$ cat src/rtl/prog_mem_arbiter.sv
// Shares one single-port synchronous RAM between instruction fetch and load/store.
// Round-robin on contention, combinational grant, registered one-cycle response.
module prog_mem_arbiter #(
  parameter int MEM_WORDS = 256,
  parameter int AW        = $clog2(MEM_WORDS)
) (
  input  logic          clk,
  input  logic          rst,
  input  logic          if_req,
  input  logic [31:0]   if_addr,
  output logic          if_gnt,
  output logic          if_rvalid,
  output logic [31:0]   if_rdata,
  output logic          if_err,
  input  logic          d_req,
  input  logic          d_we,
  input  logic [3:0]    d_be,
  input  logic [31:0]   d_addr,
  input  logic [31:0]   d_wdata,
  output logic          d_gnt,
  output logic          d_rvalid,
  output logic [31:0]   d_rdata,
  output logic          d_err,
  output logic          mem_en,
  output logic [3:0]    mem_we,
  output logic [AW-1:0] mem_addr,
  output logic [31:0]   mem_wdata,
  input  logic [31:0]   mem_rdata
);

  typedef enum logic [1:0] {SRC_NONE, SRC_IF, SRC_D} src_e;

  src_e r_src;
  logic r_err;
  logic r_wr;
  logic r_pri;

  logic w_if_bad, w_d_bad;
  logic w_if_win, w_d_win;
  logic w_contend;

  // MEM_WORDS is a power of two, so out-of-range means any bit above the word index is set
  assign w_if_bad = (if_addr[1:0] != 2'b00) | (|if_addr[31:AW+2]);
  assign w_d_bad  = (d_addr[1:0]  != 2'b00) | (|d_addr[31:AW+2]);

  assign w_contend = if_req & d_req;
  assign w_if_win  = if_req & (~d_req | r_pri);
  assign w_d_win   = d_req  & (~if_req | ~r_pri);

  assign if_gnt = ~rst & w_if_win;
  assign d_gnt  = ~rst & w_d_win;

  always_comb begin
    mem_en    = 1'b0;
    mem_we    = 4'b0000;
    mem_addr  = '0;
    mem_wdata = '0;
    if (d_gnt) begin
      mem_en   = ~w_d_bad;
      mem_addr = d_addr[AW+1:2];
      if (d_we) begin
        mem_wdata = d_wdata;
        if (!w_d_bad) mem_we = d_be;
      end
    end else if (if_gnt) begin
      mem_en   = ~w_if_bad;
      mem_addr = if_addr[AW+1:2];
    end
  end

  always_ff @(posedge clk) begin
    if (rst) begin
      r_src <= SRC_NONE;
      r_err <= 1'b0;
      r_wr  <= 1'b0;
      r_pri <= 1'b0;
    end else begin
      if (d_gnt) begin
        r_src <= SRC_D;
        r_err <= w_d_bad;
        r_wr  <= d_we;
      end else if (if_gnt) begin
        r_src <= SRC_IF;
        r_err <= w_if_bad;
        r_wr  <= 1'b0;
      end else begin
        r_src <= SRC_NONE;
        r_err <= 1'b0;
        r_wr  <= 1'b0;
      end
      // loser of a contended cycle is favoured next time
      if (w_contend) r_pri <= w_d_win;
    end
  end

  assign if_rvalid = (r_src == SRC_IF);
  assign d_rvalid  = (r_src == SRC_D);
  assign if_err    = if_rvalid & r_err;
  assign d_err     = d_rvalid & r_err;
  assign if_rdata  = (if_rvalid & ~r_err) ? mem_rdata : 32'h0;
  assign d_rdata   = (d_rvalid & ~r_err & ~r_wr) ? mem_rdata : 32'h0;

endmodule

$ cat config.mk
export PLATFORM = asap7
export DESIGN_NAME = prog_mem_arbiter
export DESIGN_NICKNAME = d
export VERILOG_FILES = /design/src/rtl/prog_mem_arbiter.sv
export SDC_FILE = /design/constraint.sdc
export NUM_CORES = 1
export LEC_CHECK = 0
export ABC_CLOCK_PERIOD_IN_PS = 130
export BUFFER_PORTS_ARGS = -buffer_cell BUFx2_ASAP7_75t_R
export CAP_MARGIN = 40
export CORE_MARGIN = 1.2
export CORE_UTILIZATION = 26
export CORNER = BC
export DETAILED_ROUTE_END_ITERATION = 16
export PLACE_DENSITY = 0.77
export RECOVER_POWER = 25
export SYNTH_ARGS = -nofsm -noshare
export SYNTH_HDL_FRONTEND = slang
export SYNTH_SLANG_ARGS = --single-unit
$ cat constraint.sdc
# times in ps, capacitances in fF
create_clock -name clk -period 130 [get_ports clk]
set_input_delay 13 -clock clk [delete_from_list [all_inputs] [get_ports clk]]
set_output_delay 13 -clock clk [all_outputs]
set_load 0.5 [all_outputs]
-- Word level (Yosys, flattened, before mapping)
Index checks and enable logic that the tools add are counted.
W data, S select, Z words.
- flip-flop bits (word level): 5
- bits of input ports: 137
- output and inout bits: 115
- word-level logic and storage cells: 51
- eq/ne operators: 2
- multiplexer cells: 15
- bitwise logic cells: 23
- reductions and logical operators: 6
- operators by type and width (kind ; count):
    $mux W32 ; 4
    $reduce_or A22 Y1 ; 2
    $mux W8 ; 2
    $mux W4 ; 3
    $and A1 B1 Y1 ; 10
    $not A1 Y1 ; 9
    $mux W1 ; 5
    $or A1 B1 Y1 ; 4
    $reduce_bool A2 Y1 ; 2
    $reduce_or A2 Y1 ; 2
    $eq A2 B1 Y1 const B ; 1
    $eq A2 B2 Y1 const B ; 1
    $mux W2 ; 1

-- Depth between registers and ports, before layout
Gate-level depths: netlist of the first run.
- word-level depth: 6
- gate-level depth with buffers: 5
- mapped depth without buffers: 4

-- Worst setup path before layout of the first run
OpenSTA, ideal clock, no wires.
- path type: register -> output
- start: reg r_pri
- end: out mem_we[0]
- data arrival time: 134.8 ps
- required time: 117.0 ps
- path slack: -17.8 ps
- stages on the path, launching flop included: 6
- path buffers: 2
- path through: DFFHQNx1 > BUFx6f > OA211x2 > BUFx6f > AND5x2 > AND3x2
- cells in the longest elaborated chain, start to end: 5
- ends and longest elaborated chain (what ; RTL line ; text):
    start, declared ; 36 ; logic r_pri;
    start signal, assigned ; 92 ; if (w_contend) r_pri <= w_d_win;
    $not A1 Y1 ; 48 ; assign w_d_win = d_req & (~if_req | ~r_pri);
    $or A1 B1 Y1 ; 48 ;
    $and A1 B1 Y1 ; 48 ;
    $and A1 B1 Y1 ; 51 ; assign d_gnt = ~rst & w_d_win;
    $mux W4 ; 58 ; if (d_gnt) begin
    end, declared ; 25 ; output logic [3:0] mem_we,
No other way between the ends.

-- Final worst setup path of the first run
- start: reg r_src[1]
- end: out d_rdata[22]
- cells in the longest elaborated chain, start to end: 4
- ends and longest elaborated chain (what ; RTL line ; text):
    start, declared ; 33 ; src_e r_src;
    start signal, assigned ; 73 ; r_src <= SRC_NONE;
    start signal, assigned ; 79 ; r_src <= SRC_D;
    start signal, assigned ; 83 ; r_src <= SRC_IF;
    $eq A2 B2 Y1 ; 97 ; assign d_rvalid = (r_src == SRC_D);
    $and A1 B1 Y1 (2 in series) ; 101 ; assign d_rdata = (d_rvalid & ~r_err & ~r_wr) ? mem_rdata : 32'h0;
    $mux W32 ; 101 ;
    end, declared ; 22 ; output logic [31:0] d_rdata,
No other way between the ends.

==> summary.txt, run 1 <==
Status
  • Outcome: finished, violations left
  • Failing checks: negative setup slack

Clock tree
  • Cts-stage hold buffer count: 0
  • Clock Path Buffers: 2
  • Clk pin slew, worst setup/hold paths: 9 ps
  • Root Driver: BUFx2
  • # H-tree levels: 1
  • Clock buffer count from CTS: 3
  • TritonCTS clock tree: done
  • Worst skew pair latency: ~26 ps
  • Sink Count: 5

Power
  • Peak supply drop: about 0.0034 V
  • Cell Pwr Density: between 10000 and 15000 nW/um^2
  • Leakage power: 39.8 nW

Synth
  • Area leader, netlist: AND2x2
  • Seq/Total Area, Yosys: 8.46%
  • Adder-Cell Fraction of Synth Area: 0%
  • Synthesized cell area: ~17 um^2
  • Synth area leaders: AND2x2, AND3x1, DFFHQNx1
  • Simple-gate share of the synthesized area: approximately 66%
  • Post-synthesis compound-gate area fraction: approximately 14%
  • Share of flip-flops with an asynchronous set or reset: 0%
  • Mean Syn Cell Area: a little under 0.1 um^2
  • Yosys top cell area share: approximately a third
  • Top_reg_cell synth: DFFHQNx1
  • XOR/XNOR Fraction of Synth Area: 0%
  • Synth Instances: between 150 and 200
  • Mapped Nets: around 310
  • Post-synth top cells: AND2x2, AND3x1, BUFx2, OR4x1, AO32x1
  • Synth warnings: 1
  • Flop and latch count out of synthesis: 5
  • Largest family of logic cells by synthesized area: simple AND/OR/NAND/NOR gates
  • Unique masters post-synth: 20
  • Dominant cell by count in the synthesized netlist: AND2x2

Floorplan
  • Initial Utilization: a little over a quarter
  • Die Y: about 11 um
  • Row count: 29
  • Die W: about 11 um
  • Ports: between 200 and 300
  • Core region area: approximately 63 um^2
  • Die area: between 100 and 150 um^2

Routing
  • DRC violations left: 0
  • DRT Pass-1 Iters: 4
  • Routed Antenna Nets: 0
  • Iter 0 DRT Violations: between 80 and 90
  • Total wire length: 1.14 mm
  • Avg WL per Cell: approximately 2.2 um
  • Vias per std cell: between 5 and 6
  • Vias: ~3000

STA
  • Final WS setup: -47.4 ps
  • Final setup vio count: approximately 120
  • Crit share post-route: 136%
  • Hold Fails Final Rpt: 0
  • Max_slew headroom: between 80% and 90%
  • RSZ-0062 raised after global routing: yes
  • Final Critical Period: 177 ps
  • Setup TNS: -4443 ps
  • Slew @ Worst Pin: around 35 ps
  • Final Max Slew Viols: 0
  • Clock skew: approximately 1.3 ps
  • Fmax: approximately 5600 MHz

GRT
  • GRT Total Usage: between 10% and 20%
  • Largest net degree at the start of global routing: 34
  • Number of global-route vias before repair: 3096
  • Congestion Overflow GR: 0
  • First-pass GRT wire length: 1.63 mm

Finish
  • Fraction of layout cells with a size suffix above 1: just over 80%
  • ANT cells: 0
  • Area Overhead vs Synth: 176%
  • Post-route cell area: around 48 um^2
  • Fin nets: 586
  • Multi-input logic area: approximately 18 um^2
  • Register area: about 1.5 um^2
  • Fillcell total: between 300 and 400

Critical path
  • Startpoint types: register
  • Crit path arrival time: roughly 160 ps
  • CP cell instances: INVx1, AND2x2, AND3x4, BUFx6f, AND2x4, BUFx2
  • CP delay by family, top: simple AND/OR/NAND/NOR gates
  • Worst Setup SP: r_src[1]
  • Worst Path Required: 117 ps
  • Critical Path End Type: output pin
  • Crit Path Max Fanout: 12
  • Crit path max-delay cell type: DFFHQNx1
  • Worst setup path class: reg2out
  • Worst r2r src: r_pri
  • WP buf/inv: 3
  • Worst path max stage delay: about 39 ps

Placement
  • Post-DP Area: 39.5 um^2
  • Hpwl dp: between 800 and 900 um
  • Port bufs: ~250
  • Gpl congestion: 0.592

Run
  • Max Cap Viol: 0

Worst hold path
  • Hold path startpoint: rst
  • HP Class: in2reg
==> cells in the final DEF (no fill, tap or decap), types with 4 or more instances in the layout <==
cell / n
AND2x4: 64
BUFx3: 67
OR4x1: 9
BUFx6f: 46
AND3x2: 4
BUFx2: 174
INVx1: 7
AO32x1: 8
AND3x1: 35
DFFHQNx1: 5
==> per-layer routing <==
layer	global-route usage (%)	wire length, um	share of wire [%]
M2	19.2	339	30
M3	21.8	478	42
M4	9.66	215	19
M5	6.14	104	9.1
M6	0	0	0
M7	0	0	0
==> worst paths after layout <==
| path | end | slack (ps) | cells past startpoint |
|---|---|---|---|
| setup / recovery | d_rdata[22] | -47 | 6 |
| hold / removal | r_err | 8 | 3 |
| setup reg to reg | r_err | -12 | 6 |
| hold reg to reg | r_src[0] | 69 | 3 |
==> metrics by stage <==
stage          total power (W)  setup slack (ps)  cells  util [%]  hold slack (ps)
2_1_floorplan         0.000185             -17.0    174         -             8.26
3_3_place_gp          0.000335             -20.3    482      62.7             36.1
3_5_place_dp          0.000339             -23.2    482      62.7             36.2
4_1_cts               0.000463             -46.1    503      72.8             8.20
5_1_grt               0.000496             -52.2    506      75.5             8.61
6_report              0.000480             -47.4    506      75.5             8.33
==> power breakdown <==
part | internal, W | switching, W
clock | 0.0000403 | 0.0000240
sequential | 0.0000621 | 0.00000260
combinational | 0.000228 | 0.000123
==> cell type report <==
type                    instances  area share, %
clock buffers                   4          0.613
inverters                       8          0.767
multi-input cells             144           37.6
flip-flops and latches          5           3.07
well taps                      58           3.56
repair buffers                287           54.4
==> tightest hold or removal path: cells and delay by family <==
| family | cells | cell delay [ps] |
|---|---|---|
| buffers and inverters | 2 | 24 |
| AO/OA/AOI/OAI | 1 | 7 |
==> sequential cells by signal (all words and copies together) (netlist names) <==
register / flops
r_pri: 1
r_src: 2
r_wr: 1
r_err: 1
==> repair_timing <==
item                       in CTS  in global routing
setup buffers                   8                  3
cloned                         10                  1
setup endpoints to repair     113                116
pin swaps                      53                 22
gates resized for setup       151                 27
==> cell families after synthesis <==
family                 after synthesis
buffers and inverters               26
flip-flops                           5
AO/OA/AOI/OAI                       19
AND/OR/NAND/NOR                    124
No activity file was read; power rests on OpenSTA's default activity.
==> run 2, diff against run 1 <==
--- a/config.mk
+++ b/config.mk
@@ -12,7 +12,8 @@
 export CORE_UTILIZATION = 26
 export CORNER = BC
 export DETAILED_ROUTE_END_ITERATION = 16
-export PLACE_DENSITY = 0.77
+export GPL_ROUTABILITY_DRIVEN = 0
+export PLACE_DENSITY_LB_ADDON = 0.3
 export RECOVER_POWER = 25
 export SYNTH_ARGS = -nofsm -noshare
 export SYNTH_HDL_FRONTEND = slang
==> constraint.sdc (replaced) <==
# times in ps, capacitances in fF
create_clock -name clk -period 130 [get_ports clk]
set_input_delay 13 -clock clk [delete_from_list [all_inputs] [get_ports clk]]
set_output_delay 13 -clock clk [all_outputs]
set_load 5 [all_outputs]
==> summary.txt, run 2 (same netlist as run 1, synthesis figures left out) <==
Status
  • Outcome: finished, violations left
  • Failing checks: negative setup slack

Routing
  • DRC violations left: 0
  • DRT Pass-1 Iters: 3
  • Vias per std cell: approximately 6
  • M4 wire length: 225 um
  • M3 routed WL: 497 um
  • Routed Antenna Nets: 0
  • Iter 0 DRT Violations: 39
  • Avg WL per Cell: approximately 2.4 um
  • Total wire length: roughly 1.2 mm
  • Vias: about 3000
  • M2 WL: 338 um

Finish
  • Finished Layout Cells: between 500 and 600
  • Max reg flops: 2
  • Area Overhead vs Synth: 216%
  • Fin util: a little under nine tenths
  • Most common cell after layout, fill and taps aside: BUFx2
  • ANT cells: 0
  • Fin nets: ~600
  • Fraction of layout cells with a size suffix above 1: a little over 90%
  • Largest register by flop count: r_src
  • Commonest cells after routing, fill and taps aside: BUFx2, BUFx6f, AND2x4

GRT
  • Largest net degree at the start of global routing: 34
  • First-pass GRT wire length: 1.71 mm
  • Number of global-route vias before repair: about 3200
  • GRT Total Usage: approximately 12%
  • Congestion Overflow GR: 0

Power
  • Peak supply drop: between 0.003 and 0.004 V
  • PnR Total Power: 0.000607 W
  • Leakage power: roughly 50 nW
  • Sw Ratio: roughly two fifths
  • Cell Pwr Density: between 10000 and 15000 nW/um^2
  • Sequential group share of total power: 10.7%
  • Psw: 0.000233 W
  • Clock power frac: 10.7%
  • Int Pwr: 0.000374 W
  • Combinational power share: just under 80%

STA
  • Hold Fails Final Rpt: 0
  • Final Critical Period: 180 ps
  • Final setup vio count: 114
  • Final Max Slew Viols: 0
  • RSZ-0062 raised after global routing: yes
  • Setup TNS: -4776 ps
  • Max_slew headroom: between 80% and 90%
  • Crit share post-route: 139%
  • Clock skew: around 1.8 ps
  • Fmax: ~5500 MHz
  • Final WS setup: -50.4 ps
  • Slew @ Worst Pin: roughly 38 ps

Floorplan
  • Ports: about 250
  • Die area: around 110 um^2
  • Initial Utilization: around 27%
  • Die W: roughly 11 um
  • Row count: 29
  • Core region area: around 63 um^2
  • Die Y: between 10 and 15 um

Critical path
  • Crit path arrival time: about 170 ps
  • Startpoint types: register
  • Worst setup path class: reg2out
  • Critical Path End Type: output pin
  • Worst Path Required: between 100 and 150 ps
  • Crit Path Max Fanout: 8

Clock tree
  • Clock buffer count from CTS: 3
  • Sink Count: 5
  • TritonCTS clock tree: done
  • # H-tree levels: 1
  • Root Driver: BUFx2
  • Cts-stage hold buffer count: 0
  • Clk pin slew, worst setup/hold paths: 10 ps
  • Worst skew pair latency: between 20 and 30 ps
  • Clock Path Buffers: 2

Placement
  • Cells after DPL: between 400 and 500
  • Hpwl dp: roughly 950 um
  • Dpl ws: -24.0 ps
  • Port bufs: about 250

Run
  • Max Cap Viol: 0

Worst hold path
  • HP Class: in2reg
run 2: cell types whose count changed in the layout (fill, tap and decap cells not counted), sizes merged:
cell,previous run,this run
BUF,291,290
OA21,3,2
run 2: power groups by stage:
stage | clock network, W | registers (W) | logic [W]
5_1_grt | 0.0000674 | 0.0000650 | 0.000490
6_report | 0.0000652 | 0.0000648 | 0.000477
3_3_place_gp | 0 | 0.0000659 | 0.000374
3_5_place_dp | 0 | 0.0000661 | 0.000377
4_1_cts | 0.0000658 | 0.0000649 | 0.000457
2_1_floorplan | 0 | 0.0000662 | 0.000209
run 2: critical path, cell delays in order (launching register included):
cell	delay [ps]
DFFHQNx1	37
INVx1	12
AND2x4	16
AND3x4	26
BUFx6f	19
AND2x4	15
BUFx6f	13
run 2: final timing paths:
path | start | endpoint | slack [ps] | cells past startpoint
max | r_src[1] | d_rdata[14] | -50 | 6
min | rst | r_src[0] | 8 | 3
min reg2reg | r_pri | r_src[0] | 68 | 3
max reg2reg | r_pri | r_err | -1 | 6
run 2: cell type report:
| type | count | area (um^2) |
|---|---|---|
| sequential | 5 | 1.46 |
| tap | 58 | 1.69 |
| multi-input combinational | 143 | 19.7 |
| inverter | 8 | 0.379 |
| clock buffer | 4 | 0.292 |
| timing repair buffer | 286 | 30.9 |
| fill | 230 | 8.62 |
run 2: what timing repair did:
item	CTS	global route
cloned	1	3
endpoints found under the setup margin	114	115
setup buffers	1	1
gates resized for setup	344	21
pin swaps	27	18
run 2: metal layers:
metal	part of all wire [%]	track usage, %
M7	0	0
M6	0.17	0.407
M5	11	7.94
M4	19	10.8
M3	42	21.8
M2	28	19.5
run 2: through the flow:
step / area [um^2] / hold slack (ps)
floorplan: 22.3 / 8.26
global placement: 43.2 / 35.9
detailed placement: 43.2 / 35.9
CTS: 52.4 / 7.76
global route: 54.4 / 9.03
finish: 54.4 / 7.92
==> run 3, diff against run 2 <==
--- a/config.mk
+++ b/config.mk
@@ -15,6 +15,7 @@
 export GPL_ROUTABILITY_DRIVEN = 0
 export PLACE_DENSITY_LB_ADDON = 0.3
 export RECOVER_POWER = 25
+export SKIP_LAST_GASP = 1
 export SYNTH_ARGS = -nofsm -noshare
 export SYNTH_HDL_FRONTEND = slang
 export SYNTH_SLANG_ARGS = --single-unit
==> summary.txt, run 3 (same netlist as run 1, synthesis figures left out) <==
Floorplan
  • Initial Utilization: a little over a quarter
  • Die Y: 10.5 um
  • Die W: around 11 um
  • Die area: about 110 um^2
  • Row count: 29
  • Ports: around 250
  • Core region area: 63.0 um^2

Power
  • Cell Pwr Density: between 10000 and 15000 nW/um^2
  • Int Pwr: 0.000342 W
  • Sw Ratio: between 30 and 40%
  • Sequential group share of total power: 11.5%
  • Leakage power: roughly 44 nW
  • Peak supply drop: about 0.0037 V
  • Clock power frac: ~12%
  • Combinational power share: 76.9%
  • Psw: roughly 0.00022 W

Finish
  • Fraction of layout cells with a size suffix above 1: 91.2%
  • Largest register by flop count: r_src
  • Fillcell total: between 200 and 300
  • Most common cell after layout, fill and taps aside: BUFx2
  • ANT cells: 0
  • Commonest cells after routing, fill and taps aside: BUFx2, BUFx6f, AND2x4
  • Area Overhead vs Synth: 189%
  • Finished Layout Cells: 500
  • Fin nets: 580
  • Max reg flops: 2

Critical path
  • CP delay by family, top: simple AND/OR/NAND/NOR gates
  • Crit Path Max Fanout: 8
  • WP buf/inv: 3
  • Startpoint types: register
  • Worst setup path class: reg2out
  • CP cell instances: INVx1, AND2x4, AND3x4, BUFx6f, AND2x4, BUFx6f
  • Crit path max-delay cell type: DFFHQNx1
  • Worst Path Required: approximately 120 ps
  • Crit path arrival time: roughly 170 ps
  • Critical Path End Type: output pin
  • Worst path max stage delay: around 37 ps

Clock tree
  • Clk pin slew, worst setup/hold paths: 10 ps
  • # H-tree levels: 1
  • Clock Path Buffers: 2
  • Worst skew pair latency: around 27 ps
  • Root Driver: BUFx2
  • TritonCTS clock tree: done
  • Sink Count: 5
  • Clock buffer count from CTS: 3

STA
  • Final Critical Period: roughly 180 ps
  • Slew @ Worst Pin: 30.2 ps
  • Hold Fails Final Rpt: 0
  • RSZ-0062 raised after global routing: yes
  • Final Max Slew Viols: 0
  • Clock skew: around 1.8 ps
  • Final WS setup: -49.9 ps
  • Max_slew headroom: just over 90%
  • Setup TNS: -4844 ps
  • Final setup vio count: 113
  • Crit share post-route: 138%
  • Fmax: around 5600 MHz

Status
  • Failing checks: negative setup slack
  • Outcome: finished, violations left

Routing
  • Total wire length: 1.13 mm
  • DRC violations left: 0
  • Iter 0 DRT Violations: 45
  • Avg WL per Cell: between 2 and 2.5 um
  • Vias: slightly below 3000
  • Vias per std cell: 5.97
  • Routed Antenna Nets: 0
  • DRT Pass-1 Iters: 3

Placement
  • Cells after DPL: 494
  • Port bufs: 251
  • Dpl ws: -24.0 ps
  • Hpwl dp: ~950 um

GRT
  • Largest net degree at the start of global routing: 34
  • GRT Total Usage: a little under an eighth
  • Congestion Overflow GR: 0
  • First-pass GRT wire length: about 1.7 mm
  • Number of global-route vias before repair: between 3000 and 4000

Run
  • Max Cap Viol: 0

Worst hold path
  • HP Class: in2reg
==> run 3: cell count changes in the layout (fill, tap and decap cells not counted), sizes merged <==
cell,delta
BUF,-4
==> run 3: cell type report <==
| cell class | count | area [um^2] | area share [%] |
|---|---|---|---|
| repair buffers | 282 | 27.5 | 55.3 |
| multi-input cells | 143 | 18.5 | 37.1 |
| well taps | 58 | 1.69 | 3.40 |
| flip-flops and latches | 5 | 1.46 | 2.93 |
| inverters | 8 | 0.379 | 0.761 |
| clock buffers | 4 | 0.292 | 0.586 |
==> run 3: per-layer routing <==
layer / wire length [um] / track usage, %
M2: 325 / 19.7
M3: 457 / 21.4
M4: 215 / 10.1
M5: 123 / 7.42
M6: 3 / 0.349
M7: 0 / 0
==> run 3: repair_timing <==
item,in CTS,in global routing
setup buffers,1,0
gates resized for setup,231,3
pin swaps,26,9
endpoints found under the setup margin,114,115
cloned,1,0
hold buffers,0,0
==> run 3: worst register-to-register path: stages, from the launching register on <==
cell      delay [ps]
DFFHQNx1          37
OA211x2           30
AND5x2            25
BUFx3             17
AOI211x1           9
==> run 3: power by group through the flow <==
stage	Sequential, W	Combinational, W	Clock [W]
after floorplan	0.0000662	0.000209	0
after global placement	0.0000659	0.000374	0
after detailed placement	0.0000661	0.000377	0
after CTS	0.0000649	0.000430	0.0000658
after global routing	0.0000651	0.000445	0.0000674
final	0.0000649	0.000433	0.0000652
==> run 3: worst paths after layout <==
path	start	endpoint	slack, ps	cells past startpoint
hold reg to reg	r_pri	r_src[0]	66	3
setup / recovery	r_src[1]	d_rdata[12]	-50	6
hold / removal	rst	r_src[0]	8	3
setup reg to reg	r_pri	r_err	0.2	4
==> run 3: through the flow <==
step,utilization [%],total power (W),hold WS (ps),area (um^2)
finish,79.0,0.000563,7.91,49.8
global route,79.0,0.000578,9.03,49.8
CTS,78.8,0.000561,7.41,49.6
detailed placement,68.5,0.000443,35.9,43.2
global placement,68.5,0.000439,35.9,43.2
floorplan,-,0.000275,8.26,22.3
